## src/rtl/operand_loader_pkg.sv

```systemverilog
// Shared types and constants for the keypad operand loader.
package operand_loader_pkg;
  localparam int NIBBLE_W = 4;
  localparam int KEYS     = 16;

  typedef enum logic [1:0] {
    S_XH = 2'd0,
    S_XL = 2'd1,
    S_YH = 2'd2,
    S_YL = 2'd3
  } state_e;

  function automatic logic is_onehot(input logic [KEYS-1:0] k);
    return (k != '0) && ((k & (k - KEYS'(1))) == '0);
  endfunction
endpackage

```

## src/rtl/key_debounce.sv

```systemverilog
// Keypad debouncer: samples the raw pattern, waits for it to hold, and
// accepts a single one-hot key once per press (re-armed by a stable release).
module key_debounce
  import operand_loader_pkg::*;
#(
  parameter int DEBOUNCE_CYCLES = 1000
) (
  input  logic                clk,
  input  logic                rst_n,
  input  logic [KEYS-1:0]     key_i,
  output logic                accept,
  output logic [NIBBLE_W-1:0] digit
);
  localparam int CW = $clog2(DEBOUNCE_CYCLES);
  localparam logic [CW-1:0] CNT_MAX = CW'(DEBOUNCE_CYCLES - 1);

  logic [KEYS-1:0] key_q;
  logic [CW-1:0]   cnt_q;
  logic            armed_q;
  logic            stable;

  assign stable = (cnt_q == CNT_MAX);
  assign accept = stable && armed_q && is_onehot(key_q);

  always_comb begin
    digit = '0;
    for (int i = 0; i < KEYS; i++)
      if (key_q[i]) digit = NIBBLE_W'(i);
  end

  always_ff @(posedge clk) begin
    if (!rst_n) begin
      key_q   <= '0;
      cnt_q   <= '0;
      armed_q <= 1'b0;
    end else begin
      if (key_i != key_q) begin
        key_q <= key_i;
        cnt_q <= '0;
      end else if (!stable) begin
        cnt_q <= cnt_q + 1'b1;
      end
      // Any stable non-zero pattern disarms: one-hot via acceptance, multi-key
      // silently. Only a stable release re-arms.
      if (stable) armed_q <= (key_q == '0);
    end
  end
endmodule

```

## src/rtl/operand_loader.sv

```systemverilog
// Collects four debounced hex digits into operands X and Y for the ALU stage.
module operand_loader
  import operand_loader_pkg::*;
#(
  parameter int DEBOUNCE_CYCLES = 1000
) (
  input  logic        clk,
  input  logic        rst_n,
  input  logic [15:0] key_out,
  input  logic        clr,
  output logic [7:0]  X,
  output logic [7:0]  Y,
  output logic [1:0]  digit_idx,
  output logic        key_evt,
  output logic        operands_valid
);
  logic                accept;
  logic [NIBBLE_W-1:0] digit;

  state_e     state_q, state_d;
  logic [7:0] x_q, x_d, y_q, y_d;
  logic       evt_q, evt_d, ov_q, ov_d;

  key_debounce #(.DEBOUNCE_CYCLES(DEBOUNCE_CYCLES)) u_deb (
    .clk   (clk),
    .rst_n (rst_n),
    .key_i (key_out),
    .accept(accept),
    .digit (digit)
  );

  always_comb begin
    state_d = state_q;
    x_d     = x_q;
    y_d     = y_q;
    evt_d   = 1'b0;
    ov_d    = 1'b0;
    // clr wins over a same-cycle acceptance; the debouncer still consumes it.
    if (clr) begin
      state_d = S_XH;
      x_d     = '0;
      y_d     = '0;
    end else if (accept) begin
      evt_d = 1'b1;
      case (state_q)
        S_XH: begin x_d = {digit, {NIBBLE_W{1'b0}}}; state_d = S_XL; end
        S_XL: begin x_d[NIBBLE_W-1:0] = digit;       state_d = S_YH; end
        S_YH: begin y_d = {digit, {NIBBLE_W{1'b0}}}; state_d = S_YL; end
        S_YL: begin y_d[NIBBLE_W-1:0] = digit; ov_d = 1'b1; state_d = S_XH; end
        default: state_d = S_XH;
      endcase
    end
  end

  always_ff @(posedge clk) begin
    if (!rst_n) begin
      state_q <= S_XH;
      x_q     <= '0;
      y_q     <= '0;
      evt_q   <= 1'b0;
      ov_q    <= 1'b0;
    end else begin
      state_q <= state_d;
      x_q     <= x_d;
      y_q     <= y_d;
      evt_q   <= evt_d;
      ov_q    <= ov_d;
    end
  end

  assign X              = x_q;
  assign Y              = y_q;
  assign digit_idx      = state_q;
  assign key_evt        = evt_q;
  assign operands_valid = ov_q;
endmodule

```

## config.mk

```make
export PLATFORM = asap7
export DESIGN_NAME = operand_loader
export DESIGN_NICKNAME = d
export VERILOG_FILES = /design/src/rtl/operand_loader_pkg.sv /design/src/rtl/key_debounce.sv /design/src/rtl/operand_loader.sv
export SDC_FILE = /design/constraint.sdc
export NUM_CORES = 1
export LEC_CHECK = 0
export ABC_AREA = 1
export BUFFER_PORTS_ARGS = -buffer_cell BUFx2_ASAP7_75t_R
export CAP_MARGIN = 0
export CORE_ASPECT_RATIO = 1.4
export CORE_MARGIN = 1.2
export CORE_UTILIZATION = 64
export CORNER = BC
export CTS_BUF_LIST = BUFx4_ASAP7_75t_R BUFx8_ASAP7_75t_R BUFx16f_ASAP7_75t_R
export DETAILED_ROUTE_END_ITERATION = 7
export PLACE_DENSITY_LB_ADDON = 0.1
export SYNTH_ARGS = -nofsm -noshare
export SYNTH_HDL_FRONTEND = slang
export SYNTH_SLANG_ARGS = --single-unit
```

## constraint.sdc

```tcl
# times in ps, capacitances in fF
create_clock -name clk -period 510 [get_ports clk]
set_clock_uncertainty 5 [all_clocks]
set_input_delay 153 -clock clk [delete_from_list [all_inputs] [get_ports clk]]
set_output_delay 153 -clock clk [all_outputs]
set_load 1 [all_outputs]
```

==> results.cfg, run 1 <==
[yosys]
syn_nets = 385
synth_area_leaders = DFFHQNx1, NAND2x1, NOR2x1
yosysMostFrequentCell = INVx1
synth_ff_type = DFFHQNx1
synth_cells = 366
synth_top_cell_by_area = DFFHQNx1
yosys-top-cells-count = INVx1, DFFHQNx1, NAND2x1, NOR2x1, OAI21x1
ys_types = 33
ys_seq_elements = 47
syn_area_per_cell_um2 = 0.122
async_flop_share = 0
ys_seq_area_frac = 0.307
synth_top_area_frac = 0.307
yosys_warnings = 1
syn_area_um2 = 44.6

[die]
die-area_um2 = 116
core-area_um2 = 67.7
dieWidth_um = 9.45
die_h_um = 12.3
num_io_pins = 39
initial_core_util = 0.658
num_rows = 36

[final_layout]
multi_input_area_um2 = 26.3
final_util = 0.723
diodes = 0
nets = 418
seqCellArea_um2 = 13.7
fill_cells = 429
area_growth_pct = 9.78
final_layout_size_suffix_gt1_frac = 0.300

[global_route]
grt_pass1_vias = 2708
track_usage = 0.0747
grt_pass1_wl_um = 1130
gr-total-overflow = 0
grt_max_degree = 23

[power]
seqPwrFrac = 0.537
swShare = 0.284
pwr-share-clk = 0.288
power_switching_uw = 76.7
combinationalPowerShare = 0.175
pwr_density_cell_nw_per_um2 = 5510
internal-power_uw = 193
power_leakage_uw = 0.0298
peakVddDrop_v = 0.00137

[clocking]
cts_hold_buf = 0
clock_latency_ps = 43
root_buffer = BUFx4
postCtsSetupRepairBufs = 0
cts_buffers = 5
numClockSinks = 47
ctsResizeCount = 0
cts_tree = done
clk_path_buf_depth = 2
htreeDepth = 2
path_clk_slew_ps = 19

[sta]
layout_setup_ws_ps = 172
slew_headroom = 0.658
fin_crit_ps = 338
min_period_over_period = 0.663
worstMarginPinSlew_ps = 110
fin_tns_setup_ps = 0
rsz0062_at_grt = false
drv_slew = 0
setup_viol = 0
fmax_mhz = 2960
finalHoldViolCount = 0

[route]
wl_m4_um = 25
wirelength_um = 641
viasPerCell = 5.68
ant_nets = 0
wl_m2_um = 229
route.m3.wl_um = 359
routed.top_layer = M5
drc = 0
via_count = 2679
wire_per_inst_um = 1.36
drt-pass1-iter-count = 4
dr.first_iter.drc_count = 25

[worst_setup_path]
critPathRequiredTime_ps = 352
startpoint_type = flip-flop
worstRegToRegCells = 13
end_kind = output port
path_class = flip-flop to output port
arrival_ps = 180
cp_max_fo = 10

[placed_design]
portBuffers = 38
gp_congestion = 0.526
hpwlAfterDp_um = 551
place_ws_ps = 159

[hold_path]
min_path_cells = 3
hp-class = flip-flop to flip-flop

[outcome]
status = finished clean

[run]
drv_cap = 0
## metrics by stage
stage / cells / total power, uW / area, um^2 / hold WS, ps
3_3_place_gp: 464 / 197 / 48.2 / 38.2
6_report: 472 / 270 / 48.9 / 38.7
5_1_grt: 472 / 277 / 48.9 / 40.5
2_1_floorplan: 366 / 192 / 44.6 / 39.5
3_5_place_dp: 464 / 198 / 48.2 / 38.8
4_1_cts: 472 / 271 / 48.9 / 39.0
## critical path, stage by stage (launching register included)
cell      delay, ps
DFFHQNx1         75
INVx1            37
BUFx2            24
## cell type report
class                           count  share of cell area
Inverter                           70              0.0667
Timing Repair Buffer               38              0.0566
Clock buffer                        7              0.0146
Tap cell                           72              0.0429
Sequential cell                    47               0.280
Clock inverter                      1             0.00119
Multi-Input combinational cell    237               0.538
## registers in the layout, indices dropped and copies added (netlist names)
register and flops:
Y 8, operands_valid 1, key_evt 1, X 8
digit_idx 2, u_deb.armed_q 1, u_deb.key_q 16, u_deb.cnt_q 10
## cell families (layout without fill, tap and decap cells)
logic type	count (synthesis)	after routing	synth area share
AO/OA/AOI/OAI	62	62	0.160
flip-flops	47	47	0.307
XOR/XNOR	18	18	0.0647
AND/OR/NAND/NOR	157	157	0.366
buffers and inverters	82	116	0.102
## layer usage
metal,global-route usage,vias to the layer above
M4,0.0209,27
M7,0,-
M1,-,1186
M3,0.174,64
M5,0.0273,0
M2,0.137,1402
M6,0,0
## cells in the final DEF (no fill, tap or decap), drive strengths merged
cell / instances
OR4: 5
INV: 71
XOR2: 6
OAI21: 26
NAND3: 12
AND2: 25
OR5: 1
OR2: 2
NOR2: 49
AO22: 2
AOI211: 1
DFFHQN: 47
XNOR2: 12
AND4: 1
NOR3: 6
OA21: 2
AO21: 6
AND3: 6
BUF: 45
OA211: 1
AOI21: 23
NAND2: 50
OAI22: 1
## path summary, 6_finish.rpt
kind / slack (ps) / to / from
worst min-delay path: 39 / X[5] / X[5]
worst min register to register: 39 / X[5] / X[5]
worst max register to register: 227 / Y[4] / u_deb.key_q[3]
worst max-delay path: 172 / digit_idx[0] / digit_idx[0]
## power groups by stage
stage	Combinational [uW]	Clock, uW	Sequential (uW)
2_1_floorplan	43.9	0	148
3_3_place_gp	47.1	0	150
3_5_place_dp	47.5	0	150
4_1_cts	47.5	78.6	145
5_1_grt	49.6	82.7	145
6_report	47.3	77.6	145
(Power assumes the default switching activity.)
==> run 2, diff against run 1 <==
CORE_UTILIZATION = 53   (was 64)
clock period = 280 ps   (was 510 ps; I/O delays follow)
==> run 2 against run 1 <==
Against the previous run:
- hold slack worse by 0.48 ps
- die area grew 16%
- routed wire length is 8.1% higher
- combinational power rose by 100%
- setup slack worse by 150 ps
- sequential power up 80%
- final area is 3.0% higher
- register-to-register slack lost 200 ps
- global-route usage shrank 0.69 points
- critical path depth is 9 higher
- largest cell class unchanged
- largest power group unchanged
==> results.cfg, run 2 (synthesis gave the netlist of run 1 again) <==
[outcome]
status = finished clean

[global_route]
grt_pass1_vias = 2777
track_usage = 0.0677
gr-total-overflow = 0
grt_max_degree = 22
grt_pass1_wl_um = 1180

[worst_setup_path]
critPathRequiredTime_ps = 311
crit_family = simple AND/OR/NAND/NOR gates
rrSetupSlack_ps = 25
cp_slowest_cell = DFFHQNx1
critical_path_depth = 11
endpoint = X[4]
cp_max_fo = 6
end_kind = flip-flop
startpoint_type = flip-flop
path_class = flip-flop to flip-flop
arrival_ps = 286
worstPathCellList = NAND2x2 -> NOR2x2 -> NAND2x2 -> NOR2x2 -> AOI21x1 -> NOR3x1 -> NAND3x2 -> INVx1 -> NAND2x1 -> NOR2x1 -> NOR2x1
crit_buf_inv = 1
reg2reg_to = X[4]
cp-startpoint = u_deb.key_q[0]
worstRegToRegCells = 11
r2r-start = u_deb.key_q[0]
cpPeakStageDelay_ps = 50

[die]
die-area_um2 = 135
initial_core_util = 0.552
core-area_um2 = 80.7
num_io_pins = 39
die_h_um = 13.3
dieWidth_um = 10.2
num_rows = 39

[clocking]
ctsResizeCount = 0
cts_tree = done
clk_path_buf_depth = 2
numClockSinks = 47
htreeDepth = 2
cts_hold_buf = 0
cts_buffers = 5
clock_latency_ps = 44
path_clk_slew_ps = 20
root_buffer = BUFx4
postCtsSetupRepairBufs = 0

[sta]
rsz0062_at_grt = false
fin_tns_setup_ps = 0
fin_crit_ps = 255
hold_ws_ps = 38.2
slew_headroom = 0.820
finalHoldViolCount = 0
setup_viol = 0
worstMarginPinSlew_ps = 57.6
drv_slew = 0
fmax_mhz = 3920
min_period_over_period = 0.910

[run]
drv_cap = 0

[final_layout]
finalInstanceArea_um2 = 50.4
top_regs = u_deb.key_q (16), u_deb.cnt_q (10)
regMostFlops = u_deb.key_q
area_growth_pct = 13.1
largest_register_ffs = 16
layout.cells.non_filler = 493
final_util = 0.625
final_layout_size_suffix_gt1_frac = 0.325
diodes = 0
nets = 433
fill_cells = 497
final_common_cell = INVx1
layout_common_cells = INVx1, DFFHQNx1, NOR2x1, NAND2x1, BUFx2

[placed_design]
place_area_um2 = 49.7
dp_cells = 485
portBuffers = 38
hpwlAfterDp_um = 601
gp_congestion = 0.528

[route]
drt-pass1-iter-count = 3
dr.first_iter.drc_count = 12
ant_nets = 0
wirelength_um = 693
drc = 0
via_count = 2782
wire_per_inst_um = 1.41
viasPerCell = 5.64

[power]
pwr_density_cell_nw_per_um2 = 9860
peakVddDrop_v = 0.00238
power_leakage_uw = 0.0314

[hold_path]
hp-class = flip-flop to flip-flop
==> run 2: cell types whose count changed in the layout (fill, tap and decap cells not counted) <==
| cell | change |
|---|---|
| BUFx3 | +15 |
==> run 2: per-stage QoR <==
step           setup slack, ps  total power, uW
2_1_floorplan             21.3              349
3_3_place_gp              21.2              365
3_5_place_dp              21.4              366
4_1_cts                   24.8              501
5_1_grt                   13.1              511
6_report                  25.1              497
==> run 2: tightest hold or removal path: stages (launching register included) <==
cell,delay [ps]
DFFHQNx1,36
INVx1,8
OAI21x1,6
AOI21x1,6
==> run 2: routing by layer <==
layer,vias to the layer above,wire length (um),GRT usage
M1,1216,-,-
M2,1480,239,0.121
M3,63,391,0.158
M4,23,37,0.0218
M5,0,25,0.0241
M6,0,0,0
M7,-,0,0
==> run 2: worst min path at each step <==
stage | slack (ps) | depth (start not counted) | to | start
2_1_floorplan | 40 | 3 | X[5] | X[5]
4_1_cts | 39 | 3 | X[7] | X[7]
3_5_place_dp | 39 | 3 | X[7] | X[7]
6_report | 38 | 3 | X[7] | X[7]
3_3_place_gp | 38 | 3 | X[5] | X[5]
5_1_grt | 41 | 3 | X[5] | X[5]
==> run 2: layout make-up <==
cell class | instances | area (um^2) | area share
inverter | 70 | 3.27 | 0.0648
tap | 78 | 2.27 | 0.0451
clock buffer | 7 | 0.714 | 0.0142
timing repair buffer | 53 | 4.08 | 0.0809
sequential | 47 | 13.7 | 0.272
clock inverter | 1 | 0.0583 | 0.00116
multi-input combinational | 237 | 26.3 | 0.522
==> run 2: where the power goes <==
part           leakage [uW]  switching [uW]  internal [uW]
clock              0.000565            80.8           61.0
combinational        0.0232            54.5           40.5
sequential          0.00767            6.43            254
==> run 3, diff against run 2 <==
SETUP_SLACK_MARGIN = 40.0   (was default)
==> run 3 against run 2 <==
Against the previous run:
- die area is the same
- register-to-register slack gained 20 ps
- global-route usage grew 0.13 points
- sequential cell count is the same
- total power grew 7.6%
- routed wire length grew 3.8%
- combinational power grew 11%
- critical path depth shrank 9
- first-iteration DRC count grew 100%
- setup slack gained 20 ps
- non-clock buffer count grew 18
- final area grew 4.1%
- critical path type is now flip-flop to output port
- critical endpoint is now digit_idx[1]
==> results.cfg, run 3 (synthesis gave the netlist of run 1 again) <==
[global_route]
gr-total-overflow = 0
grt_pass1_vias = 2813
track_usage = 0.0690
grt_pass1_wl_um = 1210
grt_max_degree = 22

[outcome]
status = finished clean

[clocking]
cts_tree = done
root_buffer = BUFx4
cts_hold_buf = 0
cts_buffers = 5
clk_path_buf_depth = 2
path_clk_slew_ps = 20
numClockSinks = 47
htreeDepth = 2
clock_latency_ps = 44

[worst_setup_path]
endpoint = digit_idx[1]
critical_path_depth = 2
r2r-start = u_deb.key_q[6]
crit_family = flip-flops
rrSetupSlack_ps = 45
worstPathCellList = INVx2 -> BUFx2
crit_buf_inv = 2
path_class = flip-flop to output port
critPathRequiredTime_ps = 191
arrival_ps = 146
cp_slowest_cell = DFFHQNx1
cp_max_fo = 5
worstRegToRegCells = 13
end_kind = output port
cpPeakStageDelay_ps = 60
reg2reg_to = Y[4]
startpoint_type = flip-flop
cp-startpoint = digit_idx[1]

[final_layout]
largest_register_ffs = 16
final_common_cell = INVx1
final_util = 0.650
area_growth_pct = 17.8
final_layout_size_suffix_gt1_frac = 0.374
regMostFlops = u_deb.key_q
top_regs = u_deb.key_q (16), u_deb.cnt_q (10)
diodes = 0
nets = 451
layout_common_cells = INVx1, NOR2x1, DFFHQNx1

[die]
initial_core_util = 0.552
core-area_um2 = 80.7
die-area_um2 = 135
die_h_um = 13.3
dieWidth_um = 10.2
num_io_pins = 39
num_rows = 39

[power]
power.total_uw = 535
power_leakage_uw = 0.0337
peakVddDrop_v = 0.00302
pwr_density_cell_nw_per_um2 = 10200

[sta]
rsz0062_at_grt = true
fin_crit_ps = 235
layout_setup_ws_ps = 44.7
fmax_mhz = 4250
min_period_over_period = 0.840
setup_viol = 0
fin_tns_setup_ps = 0
finalHoldViolCount = 0
drv_slew = 0
worstMarginPinSlew_ps = 58.4
slew_headroom = 0.817

[route]
wirelength_um = 719
drc = 0
viasPerCell = 5.51
ant_nets = 0
wl_m2_um = 246
routed.top_layer = M5
route.m3.wl_um = 405
wl_m4_um = 38
dr.first_iter.drc_count = 24
drt-pass1-iter-count = 3
via_count = 2817
wire_per_inst_um = 1.41

[hold_path]
hp-class = flip-flop to flip-flop

[placed_design]
portBuffers = 38
gp_congestion = 0.540
hpwlAfterDp_um = 600
place_ws_ps = 21.4

[run]
drv_cap = 0
[run 3: changes by cell type in the layout (fill, tap and decap cells not counted), sizes merged]
| cell | delta |
|---|---|
| BUF | +18 |
[run 3: where the power goes]
group          total, uW  internal, uW  switching [uW]
logic                105          48.2            57.2
clock network        169          84.6            84.3
registers            261           255            6.18
total                535           387             148
[run 3: per-stage QoR]
stage | hold slack (ps) | cell area [um^2] | std cells
finish | 38.4 | 52.5 | 511
global route | 40.8 | 52.5 | 511
CTS | 39.2 | 51.4 | 499
detailed placement | 38.9 | 49.5 | 483
global placement | 38.3 | 49.5 | 483
floorplan | 39.5 | 44.6 | 366
[run 3: worst min path at each step]
| stage | slack [ps] | start | to | depth (start not counted) |
|---|---|---|---|---|
| after floorplan | 40 | X[5] | X[5] | 3 |
| after global placement | 38 | X[5] | X[5] | 3 |
| after detailed placement | 39 | X[5] | X[5] | 3 |
| after CTS | 39 | X[5] | X[5] | 3 |
| after global routing | 41 | X[5] | X[5] | 3 |
| final | 38 | X[5] | X[5] | 3 |
[run 3: layer usage]
layer | up-vias | global-route usage
M7 | - | 0
M6 | 0 | 0
M5 | 0 | 0.0259
M4 | 25 | 0.0203
M3 | 83 | 0.161
M2 | 1457 | 0.123
M1 | 1252 | -
[run 3: worst register-to-register path: cells and delay by family, from the launching register on]
kind	cells	stage delay (ps)
AND/OR/NAND/NOR	10	135
buffers and inverters	2	20
flip-flops	1	50
AO/OA/AOI/OAI	1	17
[run 3: area by class of cell]
| type | count | area (um^2) |
|---|---|---|
| Fill cell | 469 | 28.2 |
| Multi-Input combinational cell | 237 | 26.4 |
| Sequential cell | 47 | 13.8 |
| Timing Repair Buffer | 71 | 5.72 |
| Inverter | 70 | 3.27 |
| Tap cell | 78 | 2.27 |
| Clock buffer | 7 | 0.933 |
| Clock inverter | 1 | 0.0583 |
[run 3: timing repair]
item	CTS	global route
pin swaps	4	12
gates cloned	0	0
setup buffers	8	12
endpoints found under the setup margin	14	14
resized for setup	5	2
